File: src/rtl/co2_lcd_formatter.sv
// Turns a 16-bit CO2 ppm reading into a 14-byte LCD line ("CO2:  415 ppm") streamed over valid/ready.
// Binary-to-BCD runs one bit per clock using shift-add-3, so the datapath holds no divider.
module co2_lcd_formatter #(
    parameter logic [6:0]  LINE_ADDR = 7'h00,
    parameter logic [15:0] MAX_PPM   = 16'd5000
) (
    input  logic        clk,
    input  logic        rst_n,
    input  logic        sample_valid,
    input  logic [15:0] sample_data,
    output logic        sample_ready,
    output logic        char_valid,
    input  logic        char_ready,
    output logic [7:0]  char_data,
    output logic        char_rs,
    output logic        frame_done
);

    typedef enum logic [1:0] {
        S_IDLE    = 2'd0,
        S_CONVERT = 2'd1,
        S_EMIT    = 2'd2
    } state_t;

    localparam logic [3:0] LAST_IDX = 4'd13;

    state_t      state_q, state_d;
    logic [15:0] bin_q, bin_d;
    logic [19:0] bcd_q, bcd_d;
    logic [4:0]  bit_cnt_q, bit_cnt_d;
    logic [3:0]  idx_q, idx_d;
    logic        over_q, over_d;
    logic        sample_ready_q, sample_ready_d;
    logic        char_valid_q, char_valid_d;
    logic [7:0]  char_data_q, char_data_d;
    logic        char_rs_q, char_rs_d;
    logic        frame_done_q, frame_done_d;

    logic [19:0] bcd_adj;
    logic [4:0]  digit_nz;
    logic        unused_bcd_msb;

    // digit_nz[k] is set when digit k or any higher digit is non-zero (drives leading-zero blanking)
    genvar gi;
    generate
        for (gi = 0; gi < 5; gi++) begin : g_digit
            logic [3:0] digit;
            assign digit = bcd_q[4*gi +: 4];
            assign bcd_adj[4*gi +: 4] = (digit >= 4'd5) ? digit + 4'd3 : digit;
            assign digit_nz[gi] = |bcd_q[19:4*gi];
        end
    endgenerate

    // The top digit never exceeds 6, so the adjusted MSB shifted out is always zero.
    assign unused_bcd_msb = bcd_adj[19];

    logic [3:0] sel_idx;
    logic [2:0] dsel;
    logic [3:0] sel_digit;
    logic [7:0] digit_byte;
    logic [7:0] sel_byte;
    logic       sel_rs;

    // Once a byte is on the bus, the next one to load is idx+1; before that it is idx itself.
    always_comb begin
        sel_idx = char_valid_q ? (idx_q + 4'd1) : idx_q;
        dsel    = 3'd0;
        if (sel_idx >= 4'd5 && sel_idx <= 4'd9) begin
            dsel = 3'(4'd9 - sel_idx);
        end
        sel_digit = bcd_q[{dsel, 2'b00} +: 4];
        if (over_q) begin
            digit_byte = 8'h2D;
        end else if (!digit_nz[dsel] && dsel != 3'd0) begin
            digit_byte = 8'h20;
        end else begin
            digit_byte = 8'h30 + {4'h0, sel_digit};
        end

        sel_rs = 1'b1;
        case (sel_idx)
            4'd0: begin
                sel_byte = 8'h80 | {1'b0, LINE_ADDR};
                sel_rs   = 1'b0;
            end
            4'd1:    sel_byte = 8'h43;
            4'd2:    sel_byte = 8'h4F;
            4'd3:    sel_byte = 8'h32;
            4'd4:    sel_byte = 8'h3A;
            4'd5, 4'd6, 4'd7, 4'd8, 4'd9: sel_byte = digit_byte;
            4'd10:   sel_byte = 8'h20;
            4'd11:   sel_byte = 8'h70;
            4'd12:   sel_byte = 8'h70;
            default: sel_byte = 8'h6D;
        endcase
    end

    always_comb begin
        state_d        = state_q;
        bin_d          = bin_q;
        bcd_d          = bcd_q;
        bit_cnt_d      = bit_cnt_q;
        idx_d          = idx_q;
        over_d         = over_q;
        sample_ready_d = sample_ready_q;
        char_valid_d   = char_valid_q;
        char_data_d    = char_data_q;
        char_rs_d      = char_rs_q;
        frame_done_d   = 1'b0;

        case (state_q)
            S_IDLE: begin
                sample_ready_d = 1'b1;
                if (sample_valid) begin
                    bin_d          = sample_data;
                    over_d         = (sample_data > MAX_PPM);
                    bcd_d          = 20'd0;
                    bit_cnt_d      = 5'd16;
                    sample_ready_d = 1'b0;
                    state_d        = S_CONVERT;
                end
            end
            S_CONVERT: begin
                bcd_d     = {bcd_adj[18:0], bin_q[15]};
                bin_d     = {bin_q[14:0], 1'b0};
                bit_cnt_d = bit_cnt_q - 5'd1;
                if (bit_cnt_q == 5'd1) begin
                    idx_d   = 4'd0;
                    state_d = S_EMIT;
                end
            end
            S_EMIT: begin
                if (!char_valid_q) begin
                    char_valid_d = 1'b1;
                    char_data_d  = sel_byte;
                    char_rs_d    = sel_rs;
                end else if (char_ready) begin
                    if (idx_q == LAST_IDX) begin
                        char_valid_d   = 1'b0;
                        frame_done_d   = 1'b1;
                        sample_ready_d = 1'b1;
                        idx_d          = 4'd0;
                        state_d        = S_IDLE;
                    end else begin
                        idx_d       = idx_q + 4'd1;
                        char_data_d = sel_byte;
                        char_rs_d   = sel_rs;
                    end
                end
            end
            default: begin
                sample_ready_d = 1'b1;
                char_valid_d   = 1'b0;
                state_d        = S_IDLE;
            end
        endcase
    end

    always_ff @(posedge clk or negedge rst_n) begin
        if (!rst_n) begin
            state_q        <= S_IDLE;
            bin_q          <= 16'd0;
            bcd_q          <= 20'd0;
            bit_cnt_q      <= 5'd0;
            idx_q          <= 4'd0;
            over_q         <= 1'b0;
            sample_ready_q <= 1'b1;
            char_valid_q   <= 1'b0;
            char_data_q    <= 8'h00;
            char_rs_q      <= 1'b0;
            frame_done_q   <= 1'b0;
        end else begin
            state_q        <= state_d;
            bin_q          <= bin_d;
            bcd_q          <= bcd_d;
            bit_cnt_q      <= bit_cnt_d;
            idx_q          <= idx_d;
            over_q         <= over_d;
            sample_ready_q <= sample_ready_d;
            char_valid_q   <= char_valid_d;
            char_data_q    <= char_data_d;
            char_rs_q      <= char_rs_d;
            frame_done_q   <= frame_done_d;
        end
    end

    assign sample_ready = sample_ready_q;
    assign char_valid   = char_valid_q;
    assign char_data    = char_data_q;
    assign char_rs      = char_rs_q;
    assign frame_done   = frame_done_q;

endmodule

File: config.mk
export PLATFORM = ihp-sg13g2
export DESIGN_NAME = co2_lcd_formatter
export DESIGN_NICKNAME = d
export VERILOG_FILES = /design/src/rtl/co2_lcd_formatter.sv
export SDC_FILE = /design/constraint.sdc
export NUM_CORES = 1
export LEC_CHECK = 0
export BUFFER_PORTS_ARGS = -buffer_cell sg13g2_buf_4
export CAP_MARGIN = 20
export CORE_MARGIN = 30
export CORE_UTILIZATION = 25
export DETAILED_ROUTE_END_ITERATION = 10
export GPL_TIMING_DRIVEN = 0
export PLACE_DENSITY_LB_ADDON = 0.1
export SYNTH_ARGS = -nofsm -noshare
export SYNTH_HDL_FRONTEND = slang
export SYNTH_SLANG_ARGS = --single-unit
File: constraint.sdc
create_clock -name clk -period 2.7 [get_ports clk]
set_input_delay 0.54 -clock clk [delete_from_list [all_inputs] [get_ports clk]]
set_output_delay 0.54 -clock clk [all_outputs]
set_load 0.1 [all_outputs]
File: ihp-sg13g2_excerpts/config.mk
# Some lines of ihp-sg13g2/config.mk
# A value set with ?= is a default, which the design's own settings replace.
export DONT_USE_CELLS += \
sg13g2_lgcp_1 \
sg13g2_sighold \
sg13g2_slgcp_1 \
sg13g2_dfrbp_2
export MIN_ROUTING_LAYER    ?= Metal2
export MAX_ROUTING_LAYER    ?= Metal5
File: ihp-sg13g2_excerpts/tech.lef
# Some lines of ihp-sg13g2/lef/sg13g2_tech.lef
LAYER Metal2
  TYPE ROUTING ;
  DIRECTION VERTICAL ;
  PITCH 0.48 ;
  WIDTH 0.20 ;
END Metal2
LAYER Metal3
  TYPE ROUTING ;
  DIRECTION HORIZONTAL ;
  PITCH 0.42 ;
  WIDTH 0.20 ;
END Metal3
LAYER Metal4
  TYPE ROUTING ;
  DIRECTION VERTICAL ;
  PITCH 0.48 ;
  WIDTH 0.20 ;
END Metal4
LAYER Metal5
  TYPE ROUTING ;
  DIRECTION HORIZONTAL ;
  PITCH 0.42 ;
  WIDTH 0.20 ;
END Metal5
# Some lines of ihp-sg13g2/lef/sg13g2_stdcell.lef
SITE CoreSite
  CLASS CORE ;
  SIZE 0.48 BY 3.78 ;
END CoreSite
File: ihp-sg13g2_excerpts/setRC.tcl
# Some lines of ihp-sg13g2/setRC.tcl
# kohm/um and pF/um, for estimates until the routed wires are extracted.
set_layer_rc -layer Metal2 -resistance 2.53519E-03 -capacitance 1.69121E-04
set_layer_rc -layer Metal3 -resistance 1.54329E-03 -capacitance 1.82832E-04
set_layer_rc -layer Metal4 -resistance 6.31424E-04 -capacitance 1.66454E-04
set_layer_rc -layer Metal5 -resistance 6.84051E-04 -capacitance 8.57431E-05
set_wire_rc -signal -resistance 2.07259E-03 -capacitance 1.73072E-04
set_wire_rc -clock -resistance 2.48603E-03 -capacitance 1.44812E-04
File: ihp-sg13g2_excerpts/cells.lib
/* Excerpt of the cell library that the flow read, with its values unchanged. It holds, for a
   selection of cell families, the type with the most instances after synthesis (run 1). Some cells
   of the worst setup path after layout (run 1) are included. Delay tables are given for some arcs
   of that path. Where several tables fit an arc's edges, the slowest sets its delay; tables that
   set no delay on this path are left out. Other cells, attributes and tables are omitted. */
/* ihp-sg13g2/lib/sg13g2_stdcell_typ_1p20V_25C.lib */
library (sg13g2_stdcell_typ_1p20V_25C) {
  delay_model : table_lookup;
  capacitive_load_unit (1,pf);
  leakage_power_unit : "1pW";
  time_unit : "1ns";
  voltage_unit : "1V";
  input_threshold_pct_fall : 50;
  input_threshold_pct_rise : 50;
  nom_temperature : 25;
  nom_voltage : 1.2;
  output_threshold_pct_fall : 50;
  output_threshold_pct_rise : 50;
  slew_lower_threshold_pct_fall : 20;
  slew_lower_threshold_pct_rise : 20;
  slew_upper_threshold_pct_fall : 80;
  slew_upper_threshold_pct_rise : 80;
  operating_conditions (sg13g2_stdcell_typ_1p20V_25C) {
    process : 1;
    temperature : 25;
    voltage : 1.2;
  }
  lu_table_template (TIMING_DELAY_7x7ds1) {
    variable_1 : input_net_transition;
    variable_2 : total_output_net_capacitance;
  }
  cell (sg13g2_a22oi_1) {
    area : 10.8486;
    pin (Y) {
      direction : "output";
      function : "!((A1*A2)+(B1*B2))";
      max_capacitance : 0.3;
      timing () {
        related_pin : "A2";
        timing_sense : negative_unate;
        timing_type : combinational;
        when : "(A1 * B1)";
        cell_fall (TIMING_DELAY_7x7ds1) {
          index_1 ("0.0186, 0.0966, 0.174, 0.3294, 0.6408, 1.263, 2.5074");
          index_2 ("0.001, 0.0234, 0.039, 0.0648, 0.108, 0.18, 0.3");
          values ( \
            "0.0483823, 0.143352, 0.207556, 0.313234, 0.489833, 0.783476, 1.27286", \
            "0.0785711, 0.180684, 0.24529, 0.35105, 0.527692, 0.821877, 1.31111", \
            "0.0991092, 0.213344, 0.280313, 0.387183, 0.563914, 0.857796, 1.34772", \
            "0.128457, 0.267354, 0.341973, 0.455268, 0.635353, 0.929886, 1.41931", \
            "0.169431, 0.35269, 0.443231, 0.572798, 0.768603, 1.07312, 1.56514", \
            "0.22376, 0.479604, 0.596449, 0.759849, 0.99071, 1.33081, 1.84813", \
            "0.296955, 0.653392, 0.818748, 1.03711, 1.3335, 1.7479, 2.33821" \
          );
        }
      }
    }
    pin (A1) {
      direction : "input";
      capacitance : 0.00310361;
    }
    pin (A2) {
      direction : "input";
      capacitance : 0.00309569;
    }
    pin (B1) {
      direction : "input";
      capacitance : 0.00303787;
    }
    pin (B2) {
      direction : "input";
      capacitance : 0.00301539;
    }
  }
  cell (sg13g2_buf_8) {
    area : 23.5872;
    pin (X) {
      direction : "output";
      function : "A";
      max_capacitance : 2.4;
      timing () {
        related_pin : "A";
        timing_sense : positive_unate;
        timing_type : combinational;
        cell_rise (TIMING_DELAY_7x7ds1) {
          index_1 ("0.0186, 0.0966, 0.174, 0.3294, 0.6408, 1.263, 2.5074");
          index_2 ("0.001, 0.1872, 0.312, 0.5184, 0.864, 1.44, 2.4");
          values ( \
            "0.0558704, 0.128711, 0.172578, 0.244419, 0.365035, 0.565099, 0.898737", \
            "0.0936785, 0.167695, 0.211413, 0.283443, 0.403843, 0.604508, 0.938082", \
            "0.118276, 0.194256, 0.23788, 0.309986, 0.430223, 0.630608, 0.964049", \
            "0.153844, 0.234287, 0.277558, 0.348997, 0.468887, 0.668695, 1.00243", \
            "0.202884, 0.292883, 0.335451, 0.406911, 0.526009, 0.725633, 1.05896", \
            "0.269509, 0.377137, 0.419155, 0.489546, 0.608051, 0.806617, 1.13888", \
            "0.359444, 0.487487, 0.536873, 0.606497, 0.725066, 0.923544, 1.25452" \
          );
        }
      }
    }
    pin (A) {
      direction : "input";
      capacitance : 0.00856578;
    }
  }
  cell (sg13g2_dfrbpq_1) {
    area : 48.9888;
    cell_leakage_power : 510.516;
    pin (Q) {
      direction : "output";
      function : "IQ";
      max_capacitance : 0.3;
    }
    pin (CLK) {
      direction : "input";
      capacitance : 0.00276968;
    }
    pin (D) {
      direction : "input";
      capacitance : 0.00141962;
    }
    pin (RESET_B) {
      direction : "input";
      capacitance : 0.00508666;
    }
    ff (IQ,IQN) {
      clear : "RESET_B'";
      clocked_on : "CLK";
      next_state : "D";
    }
  }
  cell (sg13g2_inv_1) {
    area : 5.4432;
    pin (Y) {
      direction : "output";
      function : "!(A)";
      max_capacitance : 0.3;
      timing () {
        related_pin : "A";
        timing_sense : negative_unate;
        timing_type : combinational;
        cell_fall (TIMING_DELAY_7x7ds1) {
          index_1 ("0.0186, 0.0966, 0.174, 0.3294, 0.6408, 1.263, 2.5074");
          index_2 ("0.001, 0.0234, 0.039, 0.0648, 0.108, 0.18, 0.3");
          values ( \
            "0.0198838, 0.0721482, 0.106608, 0.163526, 0.258838, 0.417664, 0.68239", \
            "0.0396842, 0.11785, 0.155482, 0.21366, 0.309006, 0.467732, 0.732414", \
            "0.0504068, 0.151895, 0.196172, 0.259858, 0.357974, 0.517016, 0.781368", \
            "0.0639681, 0.20284, 0.259958, 0.33725, 0.447722, 0.613551, 0.87889", \
            "0.0825663, 0.278092, 0.355484, 0.457674, 0.59548, 0.788178, 1.07181", \
            "0.10692, 0.382434, 0.493138, 0.633677, 0.820791, 1.06594, 1.40599", \
            "0.138582, 0.518518, 0.678865, 0.883179, 1.1421, 1.4823, 1.92415" \
          );
        }
      }
    }
    pin (A) {
      direction : "input";
      capacitance : 0.00286745;
    }
  }
  cell (sg13g2_nand2_1) {
    area : 7.2576;
    cell_leakage_power : 81.2456;
    pin (Y) {
      direction : "output";
      function : "!(A*B)";
      max_capacitance : 0.3;
    }
    pin (A) {
      direction : "input";
      capacitance : 0.00288593;
    }
    pin (B) {
      direction : "input";
      capacitance : 0.00297812;
    }
  }
  cell (sg13g2_nor2_1) {
    area : 7.2576;
    cell_leakage_power : 82.9235;
    pin (Y) {
      direction : "output";
      function : "!(A+B)";
      max_capacitance : 0.3;
    }
    pin (A) {
      direction : "input";
      capacitance : 0.00304068;
    }
    pin (B) {
      direction : "input";
      capacitance : 0.00291906;
    }
  }
  cell (sg13g2_o21ai_1) {
    area : 9.072;
    cell_leakage_power : 126.64;
    pin (Y) {
      direction : "output";
      function : "!((A1+A2)*B1)";
      max_capacitance : 0.3;
    }
    pin (A1) {
      direction : "input";
      capacitance : 0.00337155;
    }
    pin (A2) {
      direction : "input";
      capacitance : 0.0033406;
    }
    pin (B1) {
      direction : "input";
      capacitance : 0.00320963;
    }
  }
}
-- Yosys cells after proc, flatten, opt, wreduce, memory -nomap -nowiden
Index checks and enable logic that the tools add are counted.
- register bits: 60
- output and inout bits: 12
- shift operators: 1
- bitwise operators: 1
- equality and inequality tests: 23
- multiplexer cells: 49
- $add $sub $neg: 9
- reductions and logical operators: 22
- $lt $le $gt $ge: 9
- operator list (kind ; count):
    $pmux W8 S8 ; 1
    $pmux W20 S2 ; 1
    $mux W4 ; 9
    $pmux W16 S2 ; 1
    $eq A4 B4 Y1 const B ; 6
    $ge A4 B3 Y1 const B ; 6
    $mux W8 ; 3
    $mux W20 ; 1
    $reduce_or A20 Y1 ; 1
    $shiftx A20 B6 Y4 ; 1
    $add A4 B2 Y4 const B ; 4
    $eq A4 B3 Y1 const B ; 4
    $gt A16 B13 Y1 const B ; 1
    $mux W1 ; 16
    $mux W16 ; 1
    $reduce_or A16 Y1 ; 1
    $mux W7 ; 2
    $ne A2 B2 Y1 const B ; 7
    $reduce_or A12 Y1 ; 1
    $mux W2 ; 5
    $pmux W5 S2 ; 1
    $eq A4 B2 Y1 const B ; 2
    $pmux W4 S2 ; 1
    $reduce_and A4 Y1 ; 2
    other kinds (31) ; 36

-- Logic depth before layout (Yosys ltp)
Gate-level depths: netlist (run 1).
- depth in word-level cells: 15
- depth in mapped cells: 9

-- Least setup slack after synthesis (run 1)
No wires, ideal clock.
- path type: flip-flop to flip-flop
- start: register char_valid_q (netlist: char_valid)
- end: register char_data_q[2] (netlist: char_data[2])
- cell stages (with the launch flop): 7
- arrival time: 1.314 ns
- path slack: 1.260 ns
- required time: 2.574 ns
- period minus slack after synthesis: 1.440 ns
- path through: dfrbpq_1 xnor2_1 nor3_2 and2_1 o21ai_1 nand4_1 mux2_1
- word-level cells in the longest chain between the ends: 14
- elaborated cells on any way between the ends: 37
- ends and longest elaborated chain (item ; RTL line ; RTL):
    start, declared ; 34 ; logic char_valid_q, char_valid_d;
    start signal, assigned ; 180 ; char_valid_q <= char_valid_d;
    parallel branches: the longest is 14 deep, another holds $add A6 B4 Y7 ; n/a ;
    end signal, assigned ; 181 ; char_data_q <= char_data_d;
    end, declared ; 35 ; logic [7:0] char_data_q, char_data_d;
Parallel ways; which one is timed is not known. The select of a mux whose other input is x is not followed.
A chain may end at the register's enable or synchronous reset.

-- Worst setup path in the final report (run 1)
- start: register state_q[1]
- end: register bit_cnt_q[2]
- word-level cells in the longest chain between the ends: 3
- elaborated cells on any way between the ends: 6
- ends and longest elaborated chain (item ; RTL line ; RTL):
    start, declared ; 27 ; state_t state_q, state_d;
    start signal, assigned ; 173 ; state_q <= state_d;
    $eq A2 B1 Y1 or $logic_not A2 Y1 (tied branches) ; 111 ; case (state_q)
    $reduce_bool A2 Y1 (no source line) or $ne A2 B2 Y1 (tied branches) ; n/a ;
    $reduce_and A2 Y1 (no source line) ; n/a ;
    end signal, assigned ; 176 ; bit_cnt_q <= bit_cnt_d;
    end, declared ; 30 ; logic [4:0] bit_cnt_q, bit_cnt_d;
Several ways; a longest one is shown, not always the timed one.

-- Use of the excerpt's cells after synthesis (run 1)
- instances and area (cell type ; count ; total area (sq um)):
    o21ai_1 ; 71 ; 644.1
    dfrbpq_1 ; 60 ; 2939.3
    nand2_1 ; 45 ; 326.6
    nor2_1 ; 40 ; 290.3
    a22oi_1 ; 29 ; 314.6
    inv_1 ; 26 ; 141.5
    buf_8 ; 5 ; 117.9
    types not in the excerpt (26) ; 197 ; 2023.1
    total ; 473 ; 6797.5

-- Slew, load and delay along the final worst setup path (run 1)
Loads are pin plus wire capacitance. Wire resistance can move a delay away from a plain table lookup.
- path type: flip-flop to flip-flop
- launch clock arrival: 0.2940 ns
- arcs (cell type ; timing arc ; transitions ; wire delay to the input (ns) ; input slew (ns) ; output load (pF) ; arc delay (ns) ; arrival at the output (ns)):
    dfrbpq_1 ; CLK -> Q ; rise -> rise ; 0.0000 ; 0.0270 ; 0.0090 ; 0.1836 ; 0.4776
    buf_8 ; A -> X ; rise -> rise ; 0.0000 ; 0.0462 ; 0.0184 ; 0.0761 ; 0.5537
    buf_1 ; A -> X ; rise -> rise ; 0.0001 ; 0.0237 ; 0.0430 ; 0.1717 ; 0.7255
    inv_1 ; A -> Y ; rise -> fall ; 0.0006 ; 0.1802 ; 0.0197 ; 0.1367 ; 0.8628
    o21ai_1 ; B1 -> Y ; fall -> rise ; 0.0001 ; 0.1073 ; 0.0026 ; 0.0588 ; 0.9216
    buf_1 ; A -> X ; rise -> rise ; 0.0000 ; 0.0697 ; 0.0168 ; 0.1178 ; 1.0394
    buf_1 ; A -> X ; rise -> rise ; 0.0002 ; 0.0767 ; 0.0490 ; 0.2113 ; 1.2510
    buf_1 ; A -> X ; rise -> rise ; 0.0010 ; 0.2042 ; 0.0231 ; 0.1758 ; 1.4277
    buf_1 ; A -> X ; rise -> rise ; 0.0001 ; 0.1019 ; 0.0574 ; 0.2445 ; 1.6723
    a22oi_1 ; A2 -> Y ; rise -> fall ; 0.0001 ; 0.2382 ; 0.0044 ; 0.1301 ; 1.8025
    inv_1 ; A -> Y ; fall -> rise ; 0.0000 ; 0.0808 ; 0.0025 ; 0.0413 ; 1.8439
- arrival time: 1.8439 ns
- required time: 2.8795 ns
- path slack: 1.0356 ns

==> results.toml, run 1 <==
[status]
status = "finished with violations"
violations = "fanout limit"

[drt]
wire_per_inst_um = 30.8
wl_um = 17200
drtPass1Iterations = 4
vias_per_cell = 6.34
antenna_left = 0
dr_total_vias = 3538
drc = 0
drtIter0Drc = 153

[worst_setup_path]
cp_top_family = "buffers and inverters"
crit_type = "flip-flop to flip-flop"
worst_r2r_path_depth = 10
r2r_slack_ns = 1.04
worst-path-buf-inv = 8
r2r-start = "state_q[1]$_DFFE_PN0P_"
cp-end-kind = "flip-flop"
crit_chain = "buf_8, buf_1, inv_1, o21ai_1, buf_1, buf_1, buf_1, buf_1, a22oi_1, inv_1"
cp.required_ns = 2.88
crit_path_max_incr_delay_ns = 0.24
critPathArrivalTime_ns = 1.84
path_common_cell = "buf_1"
start_kind = "flip-flop"
cp_slowest_cell = "buf_1"
critPathMaxFanout = 8
r2r-end = "bit_cnt_q[2]$_DFFE_PN0P_"

[clock_tree]
clock_latency_ns = 0.30
path_clk_slew_ns = 0.03
cts_max_path_buffers = 2
htree_levels = 4
cts_tree = "done"
cts_buffers = 17
ctsResizeCount = 0
cts_root_buf = "buf_8"
cts_sinks = 60
holdBufCountCts = 0
post-cts-setup-buffers = 0

[synthesis]
synth_comb_area_leader = "simple AND/OR/NAND/NOR gates"
synthFlopType = "dfrbpq_1"
synthSimpleGateAreaFrac = 0.254
ys_seq_area_frac = 0.432
synthesis.area_mm2 = 0.00680
synth_compound_area_frac = 0.190
postSynthAreaPerCell_um2 = 14.4
synth_area_leaders = "dfrbpq_1, o21ai_1, nand2_1"
yosysUniqueCellTypes = 33
synth_nets = 493
synth_warnings = 1
ys_ff_latch = 60
synth_cells = 473
synth_commonest_cells = "o21ai_1, dfrbpq_1, nand2_1"
synth_largest_area_cell = "dfrbpq_1"
synth_xor_area_frac = 0.0192
synth.most_common_cell = "o21ai_1"
netlist.area_leader.share = 0.432
synthMuxAreaShare = 0.0160

[power]
vdd_drop_max_mv = 9.28
power_leakage_uw = 1.20
finalPower_uw = 5070
power_density_mw_per_mm2 = 614

[timing]
relSlewSlack = 0.833
drv_slew = 0
min_period_ns = 1.66
tns_ns = 0
worstMarginPinSlew_ns = 0.418
period_share = 0.616
drv_fanout = 1
skew_ns = 0.00230
rsz0062_at_grt = "no"
setup-violations-final = 0
hold_viol = 0
max_freq_ghz = 0.601

[floorplanning]
n_tap_cell = 0
io_pins = 32
start_util = 0.254
die_w_um = 225
placementRows = 43
die_h_um = 225
coreArea_mm2 = 0.0268
dieArea_mm2 = 0.0506

[layout]
finalNetCount = 576
drive_gt1_frac = 0.138
syn_to_final_growth_pct = 21.5
finalNonFillerCells = 558
diodes = 0

[hold_path]
hold_path_startpoint = "bin_q[15]$_DFFE_PN0P_"
hold_depth = 2
holdCritPathClass = "flip-flop to flip-flop"
whs_endpoint = "bin_q[15]$_DFFE_PN0P_"

[placement]
io_buffers = 31
gp_congestion = 0.497
hpwlAfterDp_um = 13600
placed_cells = 537

[global_route]
grt_max_degree = 17
grt_overflow_total = 0
grt_pass1_wl_um = 26100
track_usage = 0.0459
grt_pass1_vias = 3762
antenna_found_initial = 0

[job]
drv_cap = 0
cell usage in the layout, fill, tap and decap left out:
cell,count
o21ai_1,71
dfrbpq_1,60
buf_1,58
nand2_1,45
nor2_1,40
buf_4,35
inv_1,30
a22oi_1,29
a21oi_1,26
nor3_1,18
buf_16,16
nor2b_1,15
nand3_1,14
nand3b_1,13
and2_1,12
buf_2,10
or2_1,8
xnor2_1,8
nand2b_1,7
nand4_1,7
buf_8,6
mux2_1,6
a221oi_1,5
nor3_2,3
nor4_1,3
nand2_2,2
nor2b_2,2
and3_1,2
a21o_1,2
nor2_2,1
inv_2,1
nor4_2,1
xor2_1,1
or3_1,1
worst reg2reg max path, stage by stage (launching register included):
cell      delay (ns)
dfrbpq_1        0.18
buf_8           0.08
buf_1           0.17
inv_1           0.14
o21ai_1         0.06
buf_1           0.12
buf_1           0.21
buf_1           0.18
buf_1           0.24
a22oi_1         0.13
inv_1           0.04
worst max path at each step:
stage,start,depth (start not counted),end,slack [ns]
6_report,state_q[1]$_DFFE_PN0P_,10,bit_cnt_q[2]$_DFFE_PN0P_,1.04
5_1_grt,state_q[1]$_DFFE_PN0P_,10,bcd_q[8]$_DFFE_PN0P_,0.83
4_1_cts,state_q[1]$_DFFE_PN0P_,10,bcd_q[12]$_DFFE_PN0P_,0.97
3_5_place_dp,rst_n,5,state_q[1]$_DFFE_PN0P_,0.82
3_3_place_gp,sample_valid,6,bcd_q[12]$_DFFE_PN0P_,1.18
2_1_floorplan,char_valid$_DFFE_PN0N_,6,char_data[2]$_DFFE_PN0P_,1.26
registers in the layout, indices dropped and copies added (netlist names):
signal	cells
char_data	8
bit_cnt_q	5
over_q	1
bcd_q	20
frame_done	1
char_valid	1
char_rs	1
state_q	2
sample_ready	1
bin_q	16
idx_q	4
stage by stage:
| step | cell area [um2] | worst slack (ns) | hold slack (ns) | util |
|---|---|---|---|---|
| after detailed placement | 7490 | 0.824 | 0.278 | 0.280 |
| final | 8260 | 1.04 | 0.280 | 0.309 |
| after global placement | 7250 | 1.18 | 0.274 | 0.271 |
| after CTS | 8260 | 0.969 | 0.285 | 0.309 |
| after floorplan | 6800 | 1.26 | 0.262 | - |
| after global routing | 8260 | 0.833 | 0.291 | 0.309 |
logic make-up (layout without fill, tap and decap cells):
kind of cell / Yosys count / after routing
muxes: 6 / 6
DFF: 60 / 60
and+or+nand+nor: 194 / 194
AOI/OAI and AO/OA: 133 / 133
xor gates and xnor gates: 9 / 9
buffers and inverters: 71 / 156
where the power goes:
part | switching (uW) | internal (uW) | total, uW
sequential | 146 | 1690 | 1840
clock | 351 | 890 | 1240
combinational | 1260 | 726 | 1990
total | 1760 | 3310 | 5070
routing by layer:
layer,track usage,vias to the layer above,wire length (um)
Metal2,0.101,1633,8280
Metal4,0.000255,0,426
Metal1,-,1839,-
Metal5,0,-,0
Metal3,0.0842,66,8480
final cells by class:
class	count	area, um2
fill	1828	18500
clock inverter	4	21.8
clock buffer	17	749
multi-input combinational	342	3260
inverter	27	149
timing repair buffer	64	689
buffer	44	448
sequential	60	2940
Power figures use the tool's default switching activity.
==> run 2, diff against run 1 <==
ABC_AREA = 1   (was default)
clock period = 1.4 ns   (was 2.7 ns; I/O delays follow)
==> results.toml, run 2 <==
[placement]
dpl_cell_area_mm2 = 0.00662
gp_congestion = 0.510
hpwlAfterDp_um = 11300
pre_cts_ws_ns = -0.372
io_buffers = 31

[worst_setup_path]
critPathMaxFanout = 7
cp.required_ns = 1.57
start_kind = "flip-flop"
worst_r2r_path_depth = 15
cp-end-kind = "flip-flop"
crit_type = "flip-flop to flip-flop"
critPathArrivalTime_ns = 1.66

[layout]
design_area_mm2 = 0.00790
largest_register_ffs = 20
drive_gt1_frac = 0.187
regMostFlops = "bcd_q"
layout_commonest_cell = "nand2_1"
most-common-layout-cells = "nand2_1, buf_1, inv_1, dfrbpq_1, o21ai_1"
finalNetCount = 568
diodes = 0
syn_to_final_growth_pct = 31.6

[drt]
antenna_left = 0
drc = 0
drtIter0Drc = 136
dr_total_vias = 3267
vias_per_cell = 5.82
drtPass1Iterations = 4
wl_um = 14800
wire_per_inst_um = 26.4

[floorplanning]
start_util = 0.257
dieArea_mm2 = 0.0462
die_w_um = 215
die_h_um = 215
io_pins = 32
n_tap_cell = 0
coreArea_mm2 = 0.0234
placementRows = 40

[synthesis]
synth_commonest_cells = "nand2_1, dfrbpq_1, inv_1"
netlist.area_leader.share = 0.490
synth_cells = 437
synth_nets = 457
synth_area_leaders = "dfrbpq_1, nand2_1, o21ai_1"
synth_warnings = 1
yosysUniqueCellTypes = 24
synthFlopType = "dfrbpq_1"
synthesis.area_mm2 = 0.00600
synth_largest_area_cell = "dfrbpq_1"
synth.most_common_cell = "nand2_1"
postSynthAreaPerCell_um2 = 13.7
ys_ff_latch = 60
ys_seq_area_frac = 0.490

[global_route]
grt_pass1_vias = 3403
grt_max_degree = 17
track_usage = 0.0441
antenna_found_initial = 0
grt_pass1_wl_um = 22300
grt_overflow_total = 0

[timing]
rsz0062_at_grt = "yes"
hold_viol = 0
relSlewSlack = 0.856
setup-violations-final = 5
drv_slew = 0
min_period_ns = 1.49
worst_slack_ns = -0.0861
drv_fanout = 1
worstMarginPinSlew_ns = 0.362
period_share = 1.06
max_freq_ghz = 0.673
whs_ns = 0.159
skew_ns = 0.00572

[clock_tree]
clock_latency_ns = 0.29
cts_buffers = 17
cts_root_buf = "buf_8"
cts_sinks = 60
cts_tree = "done"
holdBufCountCts = 0
htree_levels = 4
cts_max_path_buffers = 2
path_clk_slew_ns = 0.03

[status]
status = "finished with violations"
violations = "fanout limit, setup timing"

[power]
power_density_mw_per_mm2 = 1150
power_leakage_uw = 1.00
vdd_drop_max_mv = 19.9

[hold_path]
holdCritPathClass = "input port to flip-flop"
hold_depth = 3

[job]
drv_cap = 0
==> run 2: metal layers <==
metal,track usage,routed length (um),vias to the layer above
Metal1,-,-,1718
Metal5,0,0,-
Metal3,0.0786,7130,43
Metal4,0.00143,324,0
Metal2,0.0981,7370,1506
==> run 2: layout make-up <==
cell class                      instances  area [um2]
Fill cell                            1605       15500
Sequential cell                        60        2940
Multi-Input combinational cell        304        2700
Timing Repair Buffer                   92         949
Clock buffer                           28         829
Inverter                               61         347
Buffer                                 12         109
Clock inverter                          4        21.8
==> run 2: metrics by stage <==
step | util | TNS, ns | total power, uW | cells
finish | 0.338 | -0.272 | 9100 | 561
global route | 0.338 | -0.869 | 9610 | 561
CTS | 0.334 | -0.0196 | 9090 | 558
detailed placement | 0.283 | -4.07 | 6400 | 491
global placement | 0.276 | -1.71 | 6260 | 468
floorplan | - | 0 | 5430 | 437
==> run 2: where the power goes <==
group	switching [uW]	internal [uW]
clock	712	1800
sequential	256	3260
combinational	2050	1030
==> run 2: what timing repair did <==
| action | 4_1_cts | 5_1_grt |
|---|---|---|
| pin swaps | 13 | 10 |
| gates resized for setup | 21 | 19 |
| setup buffers | 35 | 6 |
| endpoints found under the hold margin | 0 | 0 |
| setup endpoints to repair | 25 | 18 |
==> run 2: kinds of logic (layout without fill, tap and decap cells) <==
| group | after synthesis | after routing | share of synthesized area |
|---|---|---|---|
| AND/OR/NAND/NOR | 206 | 206 | 0.277 |
| AO/OA/AOI/OAI | 93 | 93 | 0.147 |
| XOR/XNOR | 3 | 3 | 0.00725 |
| flip-flops | 60 | 60 | 0.490 |
| multiplexers | 2 | 2 | 0.00604 |
| buffers and inverters | 73 | 197 | 0.0731 |
==> run 2: worst paths after layout <==
kind / startpoint / to / slack [ns]
max: idx_q[0]$_DFFE_PN0P_ / char_data[1]$_DFFE_PN0P_ / -0.09
max reg2reg: idx_q[0]$_DFFE_PN0P_ / char_data[1]$_DFFE_PN0P_ / -0.09
max in group asynchronous: rst_n / char_data[6]$_DFFE_PN0P_ / 0.45
min: sample_data[0] / bin_q[0]$_DFFE_PN0P_ / 0.16
min in group asynchronous: rst_n / bcd_q[17]$_DFFE_PN0P_ / 0.36
min reg2reg: bin_q[15]$_DFFE_PN0P_ / bcd_q[0]$_DFFE_PN0P_ / 0.29
==> run 2: worst max-delay path, cell delays in order, from the launching register on <==
cell and delay [ns]:
dfrbpq_1 0.19, buf_8 0.09, nand3_1 0.13, nand2_2 0.07, nand2_2 0.07, nand2_2 0.04, nand2_2 0.07, inv_2 0.05
nand2_2 0.06, nor2_2 0.13, buf_1 0.10, a21oi_1 0.03, o21ai_1 0.05, nand3_1 0.14, nand2_2 0.08, a21oi_1 0.06
==> run 3, diff against run 2 <==
ABC_CLOCK_PERIOD_IN_PS = 1400   (was default)
GPL_TIMING_DRIVEN = default   (was 0)
==> results.toml, run 3 (synthesis gave the netlist of run 2 again) <==
[floorplanning]
die_h_um = 215
io_pins = 32
coreArea_mm2 = 0.0234
start_util = 0.257
die_w_um = 215
placementRows = 40
dieArea_mm2 = 0.0462
n_tap_cell = 0

[job]
drv_cap = 0

[timing]
max_freq_ghz = 0.715
worstMarginPinSlew_ns = 0.246
whs_ns = 0.162
drv_slew = 0
tns_ns = 0
relSlewSlack = 0.902
setup-violations-final = 0
period_share = 0.999
drv_fanout = 1
hold_viol = 0
skew_ns = 0.00620
min_period_ns = 1.40
rsz0062_at_grt = "yes"

[worst_setup_path]
worst-path-buf-inv = 1
crit_chain = "buf_1, nand4_1, nand3_1, nand3_1, nand2_2, nand3_1, nand2_1, nand3_1, nand2_2, nand2_2, nand2_2, nand2_2, a21oi_2"
critPathArrivalTime_ns = 1.58
crit_path_max_incr_delay_ns = 0.21
cp.required_ns = 1.58
crit_type = "flip-flop to flip-flop"
start_kind = "flip-flop"
path_common_cell = "nand2_2"
cp_slowest_cell = "dfrbpq_2"
cp_top_family = "simple AND/OR/NAND/NOR gates"
critPathMaxFanout = 6
cp-end-kind = "flip-flop"

[layout]
most-common-layout-cells = "nand2_1, buf_1, inv_1, dfrbpq_1, o21ai_1"
regMostFlops = "bcd_q"
finalNetCount = 567
finalNonFillerCells = 560
syn_to_final_growth_pct = 30.2
drive_gt1_frac = 0.157
largest_register_ffs = 20
nFillCells = 1598
diodes = 0
finalCoreUtilization = 0.334
layout_commonest_cell = "nand2_1"

[drt]
wire_per_inst_um = 23.6
antenna_left = 0
dr_total_vias = 3183
drtPass1Iterations = 4
vias_per_cell = 5.68
drtIter0Drc = 163
wl_um = 13200
drc = 0

[global_route]
gr-usage-metal2 = 0.0928
antenna_found_initial = 0
grt_pass1_vias = 3423
track_usage = 0.0406
grt_overflow_total = 0
grt_pass1_wl_um = 21200
grt_max_degree = 17
metal4_usage = 0.000191
grt.busiest_layer = "Metal2"
grtUsagemetal3 = 0.0716

[clock_tree]
holdBufCountCts = 0
cts_buffers = 17
cts_sinks = 60
cts_max_path_buffers = 2
clock_latency_ns = 0.30
cts_tree = "done"
cts_root_buf = "buf_8"
path_clk_slew_ns = 0.03
htree_levels = 4

[power]
vdd_drop_max_mv = 14.5
power_leakage_uw = 1.01
finalPower_uw = 8830
power_density_mw_per_mm2 = 1130

[placement]
hpwlAfterDp_um = 10200
placed_cells = 512
gp_congestion = 0.502
io_buffers = 31

[status]
status = "finished with violations"
violations = "fanout limit"

[hold_path]
holdCritPathClass = "input port to flip-flop"
-- run 3: changes by cell type in the layout (fill, tap and decap cells not counted), moves of 4 or more --
cell     delta
buf_4       -5
inv_1       +4
buf_1       +9
buf_2       -5
a21oi_2     -4
a21oi_1     +4
-- run 3: final cells by class --
class / instances / area [um2] / share of cell area
timing repair buffer: 103 / 1010 / 0.129
multi-input combinational: 304 / 2670 / 0.342
clock inverter: 4 / 21.8 / 0.00279
clock buffer: 28 / 829 / 0.106
inverter: 61 / 336 / 0.0430
sequential: 60 / 2950 / 0.377
-- run 3: repair_timing --
| item | 4_1_cts | 5_1_grt |
|---|---|---|
| cloned | 0 | 0 |
| setup buffers | 5 | 11 |
| endpoints found under the setup margin | 3 | 6 |
| gates resized for setup | 3 | 15 |
| pin swaps | 3 | 12 |
-- run 3: layer usage --
metal | vias to the layer above | wire length [um]
Metal1 | 1719 | -
Metal2 | 1436 | 6740
Metal3 | 28 | 6400
Metal4 | 0 | 99
Metal5 | - | 0
-- run 3: tightest hold or removal path, delay by kind of cell --
| family | cells | cell delay [ns] |
|---|---|---|
| buffers and inverters | 1 | 0.06 |
| AND/OR/NAND/NOR | 1 | 0.04 |
| AO/OA/AOI/OAI | 1 | 0.04 |
-- run 3: power by group --
| part | switching [uW] | internal, uW |
|---|---|---|
| Combinational | 1860 | 933 |
| Clock | 683 | 1800 |
| Sequential | 292 | 3260 |
-- run 3: path summary, 6_finish.rpt --
kind / from / endpoint / slack (ns) / cells after the start
max in group asynchronous: rst_n / bcd_q[16]$_DFFE_PN0P_ / 0.82 / 3
worst max-delay path: idx_q[0]$_DFFE_PN0P_ / char_data[2]$_DFFE_PN0P_ / 0.002 / 13
worst min register to register: sample_ready$_DFFE_PN1P_ / sample_ready$_DFFE_PN1P_ / 0.29 / 2
worst min-delay path: sample_data[0] / bin_q[0]$_DFFE_PN0P_ / 0.16 / 3
worst max register to register: idx_q[0]$_DFFE_PN0P_ / char_data[2]$_DFFE_PN0P_ / 0.002 / 13
min in group asynchronous: rst_n / bin_q[1]$_DFFE_PN0P_ / 0.19 / 1
-- run 3: metrics by stage --
step / instance area (um2) / setup WS [ns]
floorplan: 6010 / 0.0605
global placement: 6790 / -0.0214
detailed placement: 6790 / -0.0303
CTS: 7680 / 0.000726
global route: 7810 / -0.108
finish: 7810 / 0.00174
